`config.mk`:
```
export PLATFORM = asap7
export DESIGN_NAME = cordic_rot_iter
export DESIGN_NICKNAME = d
export VERILOG_FILES = /design/src/rtl/cordic_rot_iter.sv
export SDC_FILE = /design/constraint.sdc
export NUM_CORES = 1
export LEC_CHECK = 0
export BUFFER_PORTS_ARGS = -buffer_cell BUFx4_ASAP7_75t_R
export CORE_ASPECT_RATIO = 1.75
export CORE_UTILIZATION = 68
export CORNER = WC
export DETAILED_ROUTE_END_ITERATION = 7
export GPL_TIMING_DRIVEN = 0
export PLACE_DENSITY = 0.89
export SETUP_SLACK_MARGIN = 20.0
export SLEW_MARGIN = 20
export SYNTH_ARGS = -nofsm -noshare
export SYNTH_HDL_FRONTEND = slang
export SYNTH_SLANG_ARGS = --single-unit
```
`constraint.sdc`:
```
# times in ps, capacitances in fF
create_clock -name clk -period 1930 [get_ports clk]
set_clock_uncertainty 10 [all_clocks]
set_input_delay 579 -clock clk [delete_from_list [all_inputs] [get_ports clk]]
set_output_delay 579 -clock clk [all_outputs]
set_load 0.5 [all_outputs]
```
`src/rtl/cordic_rot_iter.sv`:
```
// cordic_rot_iter: iterative CORDIC rotation engine. A single shared shift/add
// datapath rotates one (x, y) vector by the binary angle z per transaction.
// The angle is 2^15 = pi and wraps modulo 2^16. The result is rounded and
// saturated to 12-bit re/im samples.
// Optional macro CORDIC_GAIN_COMP_EN adds a registered multiply by 1/K in Q15
// before the output stage. This removes the CORDIC gain and adds one cycle of
// latency.
module cordic_rot_iter #(
    parameter int ITER      = 14,
    parameter int GUARD     = 2,
    parameter int OUT_SHIFT = 4
) (
    input  logic               clk,
    input  logic               rst,
    input  logic               rot_valid,
    output logic               ready_o,
    input  logic signed [15:0] ROT_x_i,
    input  logic signed [15:0] ROT_y_i,
    input  logic signed [15:0] ROT_z_i,
    output logic signed [11:0] x_re_out,
    output logic signed [11:0] x_im_out,
    output logic               valid_o
);

    localparam int W  = 16 + GUARD;
    localparam int CW = (ITER > 1) ? $clog2(ITER) : 1;

    localparam logic [CW-1:0]      LAST_I  = CW'(ITER - 1);
    localparam logic signed [15:0] QUAD    = 16'sd16384;
    localparam logic signed [W:0]  RND     = (W+1)'(1 << (OUT_SHIFT - 1));
    localparam logic signed [W:0]  SAT_MAX = (W+1)'(2047);
    localparam logic signed [W:0]  SAT_MIN = (W+1)'(-2048);

    // arctan(2^-i) in binary angle units
    localparam logic signed [15:0] ATAN_ROM [14] = '{
        16'sd8192, 16'sd4836, 16'sd2555, 16'sd1297, 16'sd651, 16'sd326, 16'sd163,
        16'sd81,   16'sd41,   16'sd20,   16'sd10,   16'sd5,   16'sd3,   16'sd1
    };

`ifdef CORDIC_GAIN_COMP_EN
    // 1/K in Q15
    localparam logic signed [15:0] GAIN_Q15 = 16'sd19898;
`endif

    typedef enum logic [2:0] {
        S_IDLE,
        S_PRE,
        S_ITER,
        S_MUL,
        S_POST
    } state_t;

    state_t              state_q, state_d;
    logic                ready_q, ready_d;
    logic                valid_q, valid_d;
    logic signed [W-1:0] x_q, x_d;
    logic signed [W-1:0] y_q, y_d;
    logic signed [15:0]  z_q, z_d;
    logic [CW-1:0]       i_q, i_d;
    logic signed [11:0]  re_q, re_d;
    logic signed [11:0]  im_q, im_d;

    logic                accept;
    logic                fold;
    logic signed [W-1:0] x_sh, y_sh;
    logic signed [15:0]  atan_i;
`ifdef CORDIC_GAIN_COMP_EN
    logic signed [W+15:0] x_prod, y_prod;
`endif

    // Only the first ITER arctan entries are reachable by the counter.
    logic signed [15:0] atan_tbl [ITER];
    genvar gi;
    generate
        for (gi = 0; gi < ITER; gi++) begin : g_atan
            assign atan_tbl[gi] = ATAN_ROM[gi];
        end
    endgenerate

    // Round half up at the output LSB, then clamp to the 12-bit signed range.
    function automatic logic signed [11:0] round_sat(input logic signed [W-1:0] v);
        logic signed [W:0] r;
        r = {v[W-1], v} + RND;
        r = r >>> OUT_SHIFT;
        if (r > SAT_MAX) begin
            return 12'sh7FF;
        end else if (r < SAT_MIN) begin
            return 12'sh800;
        end
        return r[11:0];
    endfunction

    // Next-state and datapath update for the fold / iterate / output sequence.
    always_comb begin
        state_d = state_q;
        ready_d = ready_q;
        valid_d = 1'b0;
        x_d     = x_q;
        y_d     = y_q;
        z_d     = z_q;
        i_d     = i_q;
        re_d    = re_q;
        im_d    = im_q;

        accept = rot_valid && ready_q;
        fold   = (z_q > QUAD) || (z_q < -QUAD);
        x_sh   = x_q >>> i_q;
        y_sh   = y_q >>> i_q;
        atan_i = atan_tbl[i_q];
`ifdef CORDIC_GAIN_COMP_EN
        x_prod = x_q * GAIN_Q15;
        y_prod = y_q * GAIN_Q15;
`endif

        case (state_q)
            S_IDLE: begin
                if (accept) begin
                    x_d     = {{GUARD{ROT_x_i[15]}}, ROT_x_i};
                    y_d     = {{GUARD{ROT_y_i[15]}}, ROT_y_i};
                    z_d     = ROT_z_i;
                    ready_d = 1'b0;
                    state_d = S_PRE;
                end
            end

            S_PRE: begin
                // Angles beyond +/-pi/2 are rotated by pi first.
                // Negating the vector is exact; adding pi wraps in 16 bits.
                if (fold) begin
                    x_d = -x_q;
                    y_d = -y_q;
                    z_d = z_q + 16'sh8000;
                end
                i_d     = '0;
                state_d = S_ITER;
            end

            S_ITER: begin
                if (!z_q[15]) begin
                    x_d = x_q - y_sh;
                    y_d = y_q + x_sh;
                    z_d = z_q - atan_i;
                end else begin
                    x_d = x_q + y_sh;
                    y_d = y_q - x_sh;
                    z_d = z_q + atan_i;
                end
                i_d = i_q + 1'b1;
                if (i_q == LAST_I) begin
`ifdef CORDIC_GAIN_COMP_EN
                    state_d = S_MUL;
`else
                    // The output cycle can already take the next sample.
                    ready_d = 1'b1;
                    state_d = S_POST;
`endif
                end
            end

`ifdef CORDIC_GAIN_COMP_EN
            S_MUL: begin
                // The scaled value is smaller than the input, so it fits in W bits.
                x_d     = x_prod[W+14:15];
                y_d     = y_prod[W+14:15];
                ready_d = 1'b1;
                state_d = S_POST;
            end
`endif

            S_POST: begin
                re_d    = round_sat(x_q);
                im_d    = round_sat(y_q);
                valid_d = 1'b1;
                // An accept here overlaps the output strobe with the next load.
                if (accept) begin
                    x_d     = {{GUARD{ROT_x_i[15]}}, ROT_x_i};
                    y_d     = {{GUARD{ROT_y_i[15]}}, ROT_y_i};
                    z_d     = ROT_z_i;
                    ready_d = 1'b0;
                    state_d = S_PRE;
                end else begin
                    ready_d = 1'b1;
                    state_d = S_IDLE;
                end
            end

            default: begin
                ready_d = 1'b1;
                state_d = S_IDLE;
            end
        endcase
    end

    // State, datapath and output registers. Reset aborts any transaction in flight.
    always_ff @(posedge clk) begin
        if (rst) begin
            state_q <= S_IDLE;
            ready_q <= 1'b1;
            valid_q <= 1'b0;
            x_q     <= '0;
            y_q     <= '0;
            z_q     <= '0;
            i_q     <= '0;
            re_q    <= '0;
            im_q    <= '0;
        end else begin
            state_q <= state_d;
            ready_q <= ready_d;
            valid_q <= valid_d;
            x_q     <= x_d;
            y_q     <= y_d;
            z_q     <= z_d;
            i_q     <= i_d;
            re_q    <= re_d;
            im_q    <= im_d;
        end
    end

    assign ready_o  = ready_q;
    assign valid_o  = valid_q;
    assign x_re_out = re_q;
    assign x_im_out = im_q;

endmodule

```
-- Yosys cells after proc, flatten, opt, wreduce, memory -nomap -nowiden
Memory sizes are Yosys's and may differ from the RTL's.
Index checks and enable logic that the tools add are counted.
- bitwise gates (word level): 2
- reductions and logical operators: 9
- div/mod/pow operators: 0
- shift-type cells: 2
- add/sub/neg operators: 12
- muxes and demuxes: 36
- $mul: 0
- eq/ne operators: 8
- $lt $le $gt $ge: 7
- operators with widths (operator ; number):
    18-bit 2-to-1 mux ; 6
    18-bit one-hot mux with 3 select lines ; 2
    16-bit 2-to-1 mux ; 5
    12-bit 2-to-1 mux ; 6
    16-bit one-hot mux with 3 select lines ; 1
    18-bit by 5-bit adder with 19-bit output (second input constant) ; 2
    18-bit adder ; 2
    18-bit negator ; 2
    18-bit by 4-bit >>> shifter with 18-bit output ; 2
    18-bit subtractor ; 2
    15-bit by 12-bit greater-than comparator with 1-bit output (second input constant) ; 2
    15-bit by 12-bit less-than comparator with 1-bit output (second input constant) ; 2
    16-bit adder ; 1
    16-bit adder (second input constant) ; 1
    16-bit greater-than comparator (second input constant) ; 1
    16-bit by 15-bit less-than comparator with 1-bit output (second input constant) ; 1
    16-bit subtractor ; 1
    3-bit one-hot mux with 4 select lines ; 1
    1-bit 2-to-1 mux ; 11
    4-bit one-hot mux with 2 select lines ; 1
    3-bit 2-to-1 mux ; 2
    2-bit != test (second input constant) ; 3
    3-bit AND reduction ; 2
    5-bit >= comparator (second input constant) ; 1
    16 further kinds ; 16
- memories: 1
- bits in read-only memories: 256
- latch bits: 0
- RAM bits: 0
- flip-flop bits (word level): 85
- output and inout bits: 26
- memories (memory ; depth ; width ; rd ports ; clocked after Yosys merged registers in ; write ports ; RTL line ; RTL):
    (name not given) ; 16 ; 16 ; 1 ; 0 ; 0 ; 109 ; atan_i = atan_tbl[i_q];

-- Depth between registers and ports, before layout
Gate-level depths: netlist (run 1).
- word-level depth: 7
- mapped depth: 23
- mapped depth without buffers: 19

-- Least setup slack after synthesis (run 1)
Ideal clock, no wire load.
- path type: register to register
- start point: reg z_q[15]
- end point: reg z_q[14]
- data required time: 1910.8 ps
- path buffers: 6
- clock period less this slack: 1115.8 ps
- arrival time: 1096.6 ps
- path slack: 814.2 ps
- cell stages (with the launch flop): 24
- cells stage by stage: DFFHQNx1 > BUFx2 > BUFx2 > BUFx2 > BUFx2 > BUFx2 > BUFx2 > NAND2x1 > NOR2x1 > AO221x1 > FAx1 > FAx1 > INVx1 > FAx1 > MAJx2 > MAJx2 > MAJx2 > MAJx2 > MAJx2 > OA22x2 > OR4x1 > NAND3x1 > XNOR2x2 > AO21x1
- word-level cells in the longest chain between the ends: 4
- elaborated cells on any way between the ends: 7
- classes of those cells: order compare: 2; eq/ne: 1; mux: 2; reduce/logical: 2
- RTL lines (item ; RTL line ; RTL):
    start: declaration ; 58 ; logic signed [15:0] z_q, z_d;
    start signal: assignment ; 212 ; z_q <= z_d;
    16-bit greater-than comparator / 16-bit by 15-bit less-than comparator with 1-bit output (equally long branches) ; 106 ; fold = (z_q > QUAD) || (z_q < -QUAD);
    1-bit logical OR ; 106 ;
    2-bit != test (no source line) ; - ;
    3-bit AND reduction (no source line) ; - ;
Parallel ways exist; a longest one is shown, timed or not.
A chain may end at the register's enable or synchronous reset.

-- Worst setup path in the final report (run 1)
Ends and elaborated chain as after synthesis.

==> results.md, run 1 <==
## Yosys
- cell types occupying the most area after synthesis: DFFHQNx1_ASAP7_75t_R (13%), XNOR2x2_ASAP7_75t_R (9.5%), OA211x2_ASAP7_75t_R (6.7%)
- most frequent cell after synthesis: BUFx2_ASAP7_75t_R
- library cell occupying the most area in the post-synthesis netlist: DFFHQNx1_ASAP7_75t_R
- top-area cell type share of the netlist area: 13.2%
- synthesized instance count: 1624
- post-synthesis compound-gate area fraction: 36.7%
- dominant combinational cell family by area after synthesis: compound AO/OA/AOI/OAI gates
- Mapped Avg Cell Area: 0.116 um^2
- total of warnings raised by yosys: 1
- count of unique library cells instantiated by Yosys: 46
- xor/xnor cell area share of the yosys netlist: 12.7%
- post-synth design cell area: 188 um^2
- simple-gate portion of the synthesized area: 25.0%
- Commonest cells post-synth: BUFx2_ASAP7_75t_R (147), AO21x1_ASAP7_75t_R (119), INVx1_ASAP7_75t_R (116)
- sequential element share of the synthesized area: 13.2%
- async set or reset register ratio after synthesis: 0%
- area share of fa/ha/maj cells after synthesis: 2.67%
- top_reg_cell synth: DFFHQNx1_ASAP7_75t_R
- flip-flop and latch count after synthesis: 85
- number of nets in the synthesized netlist: 1681

## Detailed routing
- initial detailed-routing violation count: 488
- Routed Antenna Nets: 0
- uppermost layer routed: M7
- detailed-routed wire length on M4: 642 um
- first-pass iteration count of the detailed router: 6
- vias per inst: 8.81
- average routed wire per standard cell: 2.87 um
- wire length after detailed routing: 5.39 mm
- routed vias: 16500
- M3 Wirelength: 2.87 mm
- DR DRC count: 0
- Routed M2 length: 1.46 mm

## STA
- Worst-Margin Slew: 178 ps
- RSZ-0062 raised after global routing: false
- Final Setup Violations: 0
- post-layout min period: 1289 ps
- fraction of the cycle the final worst path needs: 66.8%
- Setup TNS Final: 0 ps
- setup slack after layout: 641 ps
- max-slew violation total from the final report: 0
- final hold violations: 0
- achievable frequency: 0.776 GHz
- Worst slew margin: 44.3%

## Clock tree
- post-cts gate resize count: 0
- clock tree from TritonCTS: built
- Clock Sinks: 85
- number of buffers created by CTS: 9
- total of hold buffers inserted after clock tree synthesis: 0
- post-CTS setup buffer count: 0
- Clock Pin Slew Worst Setup and Hold Paths: 30 ps
- maximum number of buffers from clock root to sink: 2
- root buffer cell: BUFx8_ASAP7_75t_R
- Clock Latency Late Sink: 85 ps
- CTS H-tree lvls: 3

## Floorplan
- Die Outline Area: 350 um^2
- Die W: 14.6 um
- area of the core region: 274 um^2
- count of standard-cell rows: 81
- effective utilization at floorplan: 68.8%
- # IOs: 77
- Die Ht: 24.0 um

## Place
- RePlAce Congestion: 0.770
- DP Wirelength: 4.30 mm
- number of port buffers: 75
- pre-CTS worst setup slack: 674 ps

## Critical path
- kind of capture point of the worst setup path: flop
- stage delay of the slowest cell on the critical path: 81 ps
- Required @ worst endpoint: 2004 ps
- worst path buffer plus inverter count: 7
- worst setup path class: flop to flop
- category of the worst setup path launch point: flop
- Crit path arrival time: 1363 ps
- highest-delay cell along the critical path: BUFx2_ASAP7_75t_R
- highest fanout seen on the critical path: 10
- library cell appearing most often on the critical path: BUFx2_ASAP7_75t_R
- cells along the critical path: BUFx2, BUFx2, BUFx2, BUFx2, BUFx2, BUFx2, NAND2x1, AO221x1, FAx1, FAx1, INVx1, FAx1, MAJx2, MAJx2, MAJx2, MAJx2, MAJx2, OA22x2, OR4x1, NAND3x1, XNOR2x2, AO21x1
- kind of cell adding the most delay to the critical path: buffers and inverters

## GRT
- maximum number of pins on one net before global-route repair: 17
- final global-route overflow total: 0
- first-pass GRT wire length: 7.88 mm
- total track usage: 18.1%
- number of global-route vias before repair: 14800

## Power and ir drop
- maximum vdd ir drop: 0.861 mV
- power density normalized to cell area: 1790 nW/um^2
- leakage: 2650 nW

## Flow run
- Max Cap Viol: 0

## Cells and area
- fraction of layout cells with a size suffix above 1: 47.9%
- area growth from synthesis to layout: 8.56%
- Reg area: 24.8 um^2
- count of filler cells inserted in the layout: 1514
- multi-input gate area in the final layout: 145 um^2
- antenna diode count: 0
- number of nets at the end of the flow: 1767

## Hold path
- path class of the lowest-slack min-delay path: flop to flop

## Status
- status: complete, no violations

## cell usage in the layout, fill, tap and decap left out, types with 75 or more instances in the layout
master	n
XNOR2x2_ASAP7_75t_R	112
OA211x2_ASAP7_75t_R	108
BUFx2_ASAP7_75t_R	147
INVx1_ASAP7_75t_R	116
AO21x1_ASAP7_75t_R	119
NAND2x1_ASAP7_75t_R	113
OA21x2_ASAP7_75t_R	106
DFFHQNx1_ASAP7_75t_R	85
OR3x1_ASAP7_75t_R	91
BUFx4_ASAP7_75t_R	75
## where the power goes
part	switching [W]	internal (W)	leakage (nW)
Sequential	0.00000376	0.0000495	230
Combinational	0.000128	0.000138	2350
Clock	0.0000178	0.0000258	66.8
Total	0.000149	0.000214	2650
## metrics by stage
stage | util (%) | total power, W | hold slack, ps | instances | cell area [um^2]
floorplan | - | 0.000287 | 72.4 | 1624 | 188
global placement | 73.3 | 0.000316 | 75.2 | 1861 | 201
detailed placement | 73.3 | 0.000319 | 74.9 | 1861 | 201
CTS | 74.7 | 0.000362 | 76.3 | 1877 | 205
global route | 74.7 | 0.000375 | 79.1 | 1877 | 205
finish | 74.7 | 0.000366 | 75.3 | 1877 | 205
## cell type report
type | count | share of cell area, %
clock buffers | 12 | 1.41
inverters | 117 | 2.51
flip-flops and latches | 85 | 12.1
well taps | 162 | 2.31
clock inverters | 4 | 0.420
multi-input cells | 1252 | 71.0
repair buffers | 75 | 3.74
plain buffers | 170 | 6.54
## state kept, by name (all words and copies together), names as in the netlist
register / count
x_q: 18
y_q: 18
z_q: 16
x_im_out: 12
x_re_out: 12
i_q: 4
state_q: 3
ready_o: 1
valid_o: 1
## cells by family after synthesis
logic type | count (synthesis)
buffers and inverters | 287
adder cells (fa/ha/maj) | 35
XOR/XNOR | 149
flip-flops | 85
AND/OR/NAND/NOR | 508
AO/OA/AOI/OAI | 560
## worst paths after layout
path	start	slack [ps]	cells after the start	endpoint
worst max-delay path	z_q[15]	641	22	z_q[14]
worst min-delay path	x_im_out[10]	75	1	x_im_out[10]
worst max register to register	z_q[15]	641	22	z_q[14]
worst min register to register	x_im_out[10]	75	1	x_im_out[10]
## layer usage
layer / track usage [%] / up-vias
M7: 0.158 / -
M6: 0 / 2
M5: 8.73 / 2
M4: 3.30 / 306
M3: 41.7 / 1512
M2: 33.4 / 8749
M1: - / 5969
Power figures use the tool's default switching activity.
==> inputs of run 2 (changes only) <==
--- a/config.mk
+++ b/config.mk
@@ -7,11 +7,11 @@
 export LEC_CHECK = 0
 export BUFFER_PORTS_ARGS = -buffer_cell BUFx4_ASAP7_75t_R
 export CORE_ASPECT_RATIO = 1.75
-export CORE_UTILIZATION = 68
+export CORE_UTILIZATION = 57
 export CORNER = WC
 export DETAILED_ROUTE_END_ITERATION = 7
 export GPL_TIMING_DRIVEN = 0
-export PLACE_DENSITY = 0.89
+export PLACE_DENSITY = 0.8
 export SETUP_SLACK_MARGIN = 20.0
 export SLEW_MARGIN = 20
 export SYNTH_ARGS = -nofsm -noshare
==> constraint.sdc (replaced) <==
# times in ps, capacitances in fF
create_clock -name clk -period 1100 [get_ports clk]
set_clock_uncertainty 10 [all_clocks]
set_input_delay 330 -clock clk [delete_from_list [all_inputs] [get_ports clk]]
set_output_delay 330 -clock clk [all_outputs]
set_load 0.5 [all_outputs]
==> results.md, run 2 (synthesized netlist as in run 1, its figures left out) <==
## Cells and area
- final standard cell utilization of the core: 62.7%, -12 points
- leading cell types in the layout, fill and taps excluded: BUFx2_ASAP7_75t_R (129), AO21x1_ASAP7_75t_R (119), INVx1_ASAP7_75t_R (115), NAND2x1_ASAP7_75t_R (113), XNOR2x2_ASAP7_75t_R (112)
- non-filler instance count after layout: 1886, +0.48%
- fraction of layout cells with a size suffix above 1: 47.8%, -0.094 points
- largest registers: x_q (18), y_q (18), z_q (16)
- most common library cell in the layout ignoring fill and taps: BUFx2_ASAP7_75t_R
- number of nets at the end of the flow: 1762, -0.28%
- area growth from synthesis to layout: 8.45%, about the same
- antenna diode count: 0, unchanged

## Place
- RePlAce Congestion: 0.757, -1.7%
- number of port buffers: 75, unchanged
- pre-CTS worst setup slack: -97.3 ps, -771 ps
- DP Wirelength: 4.46 mm, +3.8%
- number of placed cells counting well taps: 1875, +0.75%

## Hold path
- path class of the lowest-slack min-delay path: flop to flop
- origin of the worst min-delay path: x_im_out[10]
- number of cells on the worst hold path: 1, unchanged
- Worst Hold Path EP: x_im_out[10]

## Clock tree
- clock tree from TritonCTS: built
- Clock Sinks: 85, unchanged
- Clock Pin Slew Worst Setup and Hold Paths: 27 ps, -3 ps
- total of hold buffers inserted after clock tree synthesis: 0, unchanged
- Clock Latency Late Sink: 84 ps, about the same
- CTS H-tree lvls: 3, unchanged
- maximum number of buffers from clock root to sink: 2, unchanged
- number of buffers created by CTS: 9, unchanged
- root buffer cell: BUFx8_ASAP7_75t_R

## Critical path
- highest fanout seen on the critical path: 10, unchanged
- stage delay of the slowest cell on the critical path: 91 ps, +10 ps
- worst path buffer plus inverter count: 4, -3
- register-to-register setup slack: 36 ps, -605 ps
- highest-delay cell along the critical path: DFFHQNx1_ASAP7_75t_R
- Required @ worst endpoint: 1170 ps, -834 ps
- endpoint of the most critical register-to-register path: z_q[15]
- cells along the critical path: BUFx3, BUFx3, BUFx3, NAND2x1, AND2x2, AO221x1, FAx1, FAx1, MAJx2, MAJx2, MAJx2, MAJx2, MAJx2, MAJx2, OR3x1, AO32x1, AO21x1, AO21x1, OA211x2, BUFx2
- kind of cell adding the most delay to the critical path: adder cells
- launch instance of the worst register-to-register path: i_q[3]
- Crit path arrival time: 1134 ps, -229 ps
- kind of capture point of the worst setup path: flop
- number of cell instances on the worst register-to-register path: 20, -9.1%
- worst setup path class: flop to flop
- library cell appearing most often on the critical path: MAJx2_ASAP7_75t_R
- category of the worst setup path launch point: flop

## STA
- RSZ-0062 raised after global routing: false
- Worst-Margin Slew: 191 ps, +13.1 ps
- setup slack after layout: 36.3 ps, -605 ps
- max-slew violation total from the final report: 0, unchanged
- Worst slew margin: 40.2%, -4.1 points
- achievable frequency: 0.940 GHz, +21%
- Final Setup Violations: 0, unchanged
- fraction of the cycle the final worst path needs: 96.7%, +30 points
- post-layout min period: 1064 ps, -225 ps
- final hold violations: 0, unchanged
- worst hold margin: 75.7 ps, +0.355 ps
- Setup TNS Final: 0 ps, unchanged

## Detailed routing
- vias per inst: 8.71, -1.2%
- wire length after detailed routing: 5.50 mm, +2.0%
- average routed wire per standard cell: 2.91 um, +1.6%
- DR DRC count: 0, unchanged
- detailed-routed wire length on M4: 616 um, -4.0%
- routed vias: 16400, -0.73%
- Routed Antenna Nets: 0, unchanged
- initial detailed-routing violation count: 407, -17%
- Routed M2 length: 1.54 mm, +6.0%
- first-pass iteration count of the detailed router: 4, -2
- M3 Wirelength: 2.92 mm, +1.7%

## GRT
- total track usage: 15.9%, -2.2 points
- busiest layer in global routing: M3
- number of global-route vias before repair: 14700, -1.1%
- final global-route overflow total: 0, unchanged
- first-pass GRT wire length: 8.01 mm, +1.6%
- maximum number of pins on one net before global-route repair: 29, +12
- M4 track utilization from global routing: 3.45%, +0.15 points
- M3 capacity usage during global routing: 36.5%, -5.3 points
- M2 GRT Util: 29.0%, -4.4 points

## Power and ir drop
- Net Sw Power: 0.000261 W, +75%
- Flop pwr share: 14.8%, +0.2 points
- combinational cell fraction of total power: 74.3%, +0.9 points
- power density normalized to cell area: 3090 nW/um^2, +73%
- leakage: 2650 nW, about the same
- switching part of the total: 41.3%, +0.43 points
- Internal Power: 0.000369 W, +73%
- Clock power frac: 10.9%, -1.0 points
- maximum vdd ir drop: 1.26 mV, +46%

## Floorplan
- effective utilization at floorplan: 57.8%, -11 points
- area of the core region: 326 um^2, +19%
- Die Outline Area: 410 um^2, +17%
- # IOs: 77, unchanged
- Die W: 15.7 um, +8.0%
- count of standard-cell rows: 88, +8.6%
- Die Ht: 26.1 um, +8.5%

## Status
- status: complete, no violations

## Flow run
- Max Cap Viol: 0, unchanged

[run 2: area by class of cell]
type	count	area, um^2
Inverter	117	5.15
Timing Repair Buffer	76	7.74
Tap cell	176	5.13
Clock inverter	4	0.583
Sequential cell	85	24.8
Fill cell	1868	122
Clock buffer	12	2.57
Multi-Input combinational cell	1252	145
Buffer	164	13.3
[run 2: through the flow]
stage          power [W]  area, um^2
2_1_floorplan   0.000502         189
3_3_place_gp    0.000555         201
3_5_place_dp    0.000560         201
4_1_cts         0.000628         204
5_1_grt         0.000650         204
6_report        0.000632         204
[run 2: worst max-delay path by stage]
stage | start | endpoint | slack [ps] | cells past startpoint
2_1_floorplan | z_q[15] | z_q[14] | 21 | 23
3_3_place_gp | z_q[15] | z_q[14] | -89 | 23
3_5_place_dp | z_q[15] | z_q[15] | -97 | 23
4_1_cts | i_q[1] | z_q[15] | 21 | 21
5_1_grt | i_q[3] | z_q[15] | 24 | 20
6_report | i_q[3] | z_q[15] | 36 | 20
[run 2: layer usage]
metal	up-vias	part of all wire [%]
M4	259	11
M3	1383	53
M6	8	0.22
M1	5961	-
M7	-	0.25
M5	14	7.2
M2	8794	28
[run 2: what timing repair did]
| item | CTS | global route |
|---|---|---|
| setup buffers | 1 | 0 |
| pin swaps | 1 | 3 |
| resized for setup | 10 | 7 |
| endpoints found under the setup margin | 7 | 4 |
[run 2: power by group through the flow]
stage	combinational, W	clock, W	sequential [W]
after global placement	0.000458	0	0.0000962
after floorplan	0.000407	0	0.0000952
after global routing	0.000484	0.0000714	0.0000943
final	0.000470	0.0000687	0.0000938
after detailed placement	0.000464	0	0.0000963
after CTS	0.000465	0.0000693	0.0000938
==> inputs of run 3 (changes only) <==
--- a/config.mk
+++ b/config.mk
@@ -5,13 +5,14 @@
 export SDC_FILE = /design/constraint.sdc
 export NUM_CORES = 1
 export LEC_CHECK = 0
-export BUFFER_PORTS_ARGS = -buffer_cell BUFx4_ASAP7_75t_R
-export CORE_ASPECT_RATIO = 1.75
-export CORE_UTILIZATION = 57
+export CORE_ASPECT_RATIO = 0.5
+export CORE_UTILIZATION = 59
 export CORNER = WC
 export DETAILED_ROUTE_END_ITERATION = 7
+export DONT_BUFFER_PORTS = 1
 export GPL_TIMING_DRIVEN = 0
 export PLACE_DENSITY = 0.8
+export RECOVER_POWER = 50
 export SETUP_SLACK_MARGIN = 20.0
 export SLEW_MARGIN = 20
 export SYNTH_ARGS = -nofsm -noshare
==> results.md, run 3 (synthesized netlist as in run 1, its figures left out) <==
## Status
- status: complete, no violations

## Critical path
- kind of capture point of the worst setup path: flop
- worst setup path class: flop to flop
- cells along the critical path: BUFx2, BUFx3, BUFx3, NAND2x1, AND2x2, AO221x1, FAx1, FAx1, INVx1, FAx1, MAJx2, MAJx2, MAJx2, MAJx2, MAJx2, OA22x2, OR4x1, NAND3x1, XNOR2x2, AO21x1
- category of the worst setup path launch point: flop
- library cell appearing most often on the critical path: MAJx2_ASAP7_75t_R
- stage delay of the slowest cell on the critical path: 97 ps, +6 ps
- kind of cell adding the most delay to the critical path: adder cells
- Required @ worst endpoint: 1174 ps, +4 ps
- highest-delay cell along the critical path: DFFHQNx1_ASAP7_75t_R
- highest fanout seen on the critical path: 10, unchanged
- worst path buffer plus inverter count: 4, unchanged
- Crit path arrival time: 1158 ps, +24 ps
- startpoint of the worst setup timing path: i_q[3]
- launch instance of the worst register-to-register path: i_q[3]

## Detailed routing
- M3 Wirelength: 2.37 mm, -19%
- wire length after detailed routing: 5.65 mm, +2.8%
- routed vias: 16800, +2.0%
- Routed Antenna Nets: 0, unchanged
- initial detailed-routing violation count: 583, +43%
- average routed wire per standard cell: 3.22 um, +11%
- detailed-routed wire length on M4: 1.25 mm, +100%
- first-pass iteration count of the detailed router: 5, +1
- vias per inst: 9.54, +9.6%
- DR DRC count: 0, unchanged
- Routed M2 length: 1.75 mm, +13%

## Cells and area
- final standard cell utilization of the core: 62.5%, -0.23 points
- area growth from synthesis to layout: 3.85%
- number of nets at the end of the flow: 1691, -4.0%
- multi-input gate area in the final layout: 145 um^2, unchanged
- largest registers: x_q (18), y_q (18), z_q (16)
- Reg area: 24.8 um^2, unchanged
- non-filler instance count after layout: 1755, -6.9%
- most common library cell in the layout ignoring fill and taps: BUFx2_ASAP7_75t_R
- leading cell types in the layout, fill and taps excluded: BUFx2_ASAP7_75t_R (134), AO21x1_ASAP7_75t_R (119), INVx1_ASAP7_75t_R (114), NAND2x1_ASAP7_75t_R (113), XNOR2x2_ASAP7_75t_R (112)
- count of filler cells inserted in the layout: 1660, -11%
- post-route cell area: 196 um^2, -4.2%
- fraction of layout cells with a size suffix above 1: 45.6%, -2.2 points
- antenna diode count: 0, unchanged

## STA
- Worst slew margin: 43.3%, +3.1 points
- achievable frequency: 0.923 GHz, -1.8%
- Worst-Margin Slew: 181 ps, -9.92 ps
- max-slew violation total from the final report: 0, unchanged
- RSZ-0062 raised after global routing: true
- Final Setup Violations: 0, unchanged
- final hold violations: 0, unchanged
- fraction of the cycle the final worst path needs: 98.5%, +1.8 points
- post-layout min period: 1084 ps, +19.9 ps

## Place
- DP Wirelength: 4.46 mm, about the same
- placed inst area: 192 um^2, -4.7%
- RePlAce Congestion: 0.759, +0.29%
- number of placed cells counting well taps: 1740, -7.2%
- number of port buffers: 0, -100%

## Clock tree
- Clock Latency Late Sink: 86 ps, +2 ps
- total of hold buffers inserted after clock tree synthesis: 0, unchanged
- number of buffers created by CTS: 9, unchanged
- clock tree from TritonCTS: built
- root buffer cell: BUFx8_ASAP7_75t_R
- Clock Pin Slew Worst Setup and Hold Paths: 31 ps, +4 ps
- CTS H-tree lvls: 3, unchanged
- maximum number of buffers from clock root to sink: 2, unchanged
- Clock Sinks: 85, unchanged

## Floorplan
- area of the core region: 313 um^2, -3.9%
- count of standard-cell rows: 46, -48%
- Die Outline Area: 399 um^2, -2.7%
- Die W: 27.3 um, +73%
- Die Ht: 14.6 um, -44%
- # IOs: 77, unchanged
- effective utilization at floorplan: 60.2%, +2.3 points

## Power and ir drop
- power density normalized to cell area: 3220 nW/um^2, +4.0%
- leakage: 2480 nW, -6.4%
- maximum vdd ir drop: 1.08 mV, -14%

## GRT
- first-pass GRT wire length: 8.16 mm, +1.9%
- maximum number of pins on one net before global-route repair: 29, unchanged
- final global-route overflow total: 0, unchanged
- total track usage: 16.7%, +0.79 points
- number of global-route vias before repair: 14400, -2.0%

## Hold path
- origin of the worst min-delay path: x_re_out[8]
- path class of the lowest-slack min-delay path: flop to flop

## Flow run
- Max Cap Viol: 0, unchanged

## run 3: metrics by stage
stage / hold slack (ps) / setup TNS (ps) / setup WS (ps) / total power [W]
floorplan: 72.4 / 0 / 21.0 / 0.000502
global placement: 75.1 / -350 / -88.0 / 0.000548
detailed placement: 75.1 / -435 / -101 / 0.000555
CTS: 76.4 / 0 / 18.7 / 0.000620
global route: 77.5 / 0 / 13.1 / 0.000645
finish: 75.2 / 0 / 16.4 / 0.000630
## run 3: cell type report
class                   count  area share [%]
plain buffers             166            7.09
inverters                 117            2.64
repair buffers              3           0.112
flip-flops and latches     85            12.7
multi-input cells        1252            74.2
clock inverters             5           0.507
clock buffers              11            1.09
well taps                 116            1.73
## run 3: worst paths after layout
check,depth (start not counted),slack [ps],to
worst min-delay path,1,75,x_re_out[8]
worst min register to register,1,75,x_re_out[8]
worst max register to register,20,16,z_q[14]
worst max-delay path,20,16,z_q[14]
## run 3: timing repair
item	in CTS	in global routing
resized for setup	15	18
pin swaps	3	4
setup endpoints to repair	6	4
setup buffers	3	0
hold endpoints to repair	0	0
## run 3: power breakdown
group	internal, W	leakage, nW	switching (W)	total (W)
combinational	0.000240	2200	0.000228	0.000470
clock	0.0000330	51.4	0.0000323	0.0000654
sequential	0.0000869	230	0.00000691	0.0000941
total	0.000360	2480	0.000267	0.000630
## run 3: layer usage
metal	up-vias	track usage [%]	part of all wire [%]
M7	-	0.231	0.088
M6	2	1.82	1.2
M3	1873	30.0	42
M4	269	10.6	22
M2	8741	36.8	31
M5	46	3.37	3.7
M1	5819	-	-
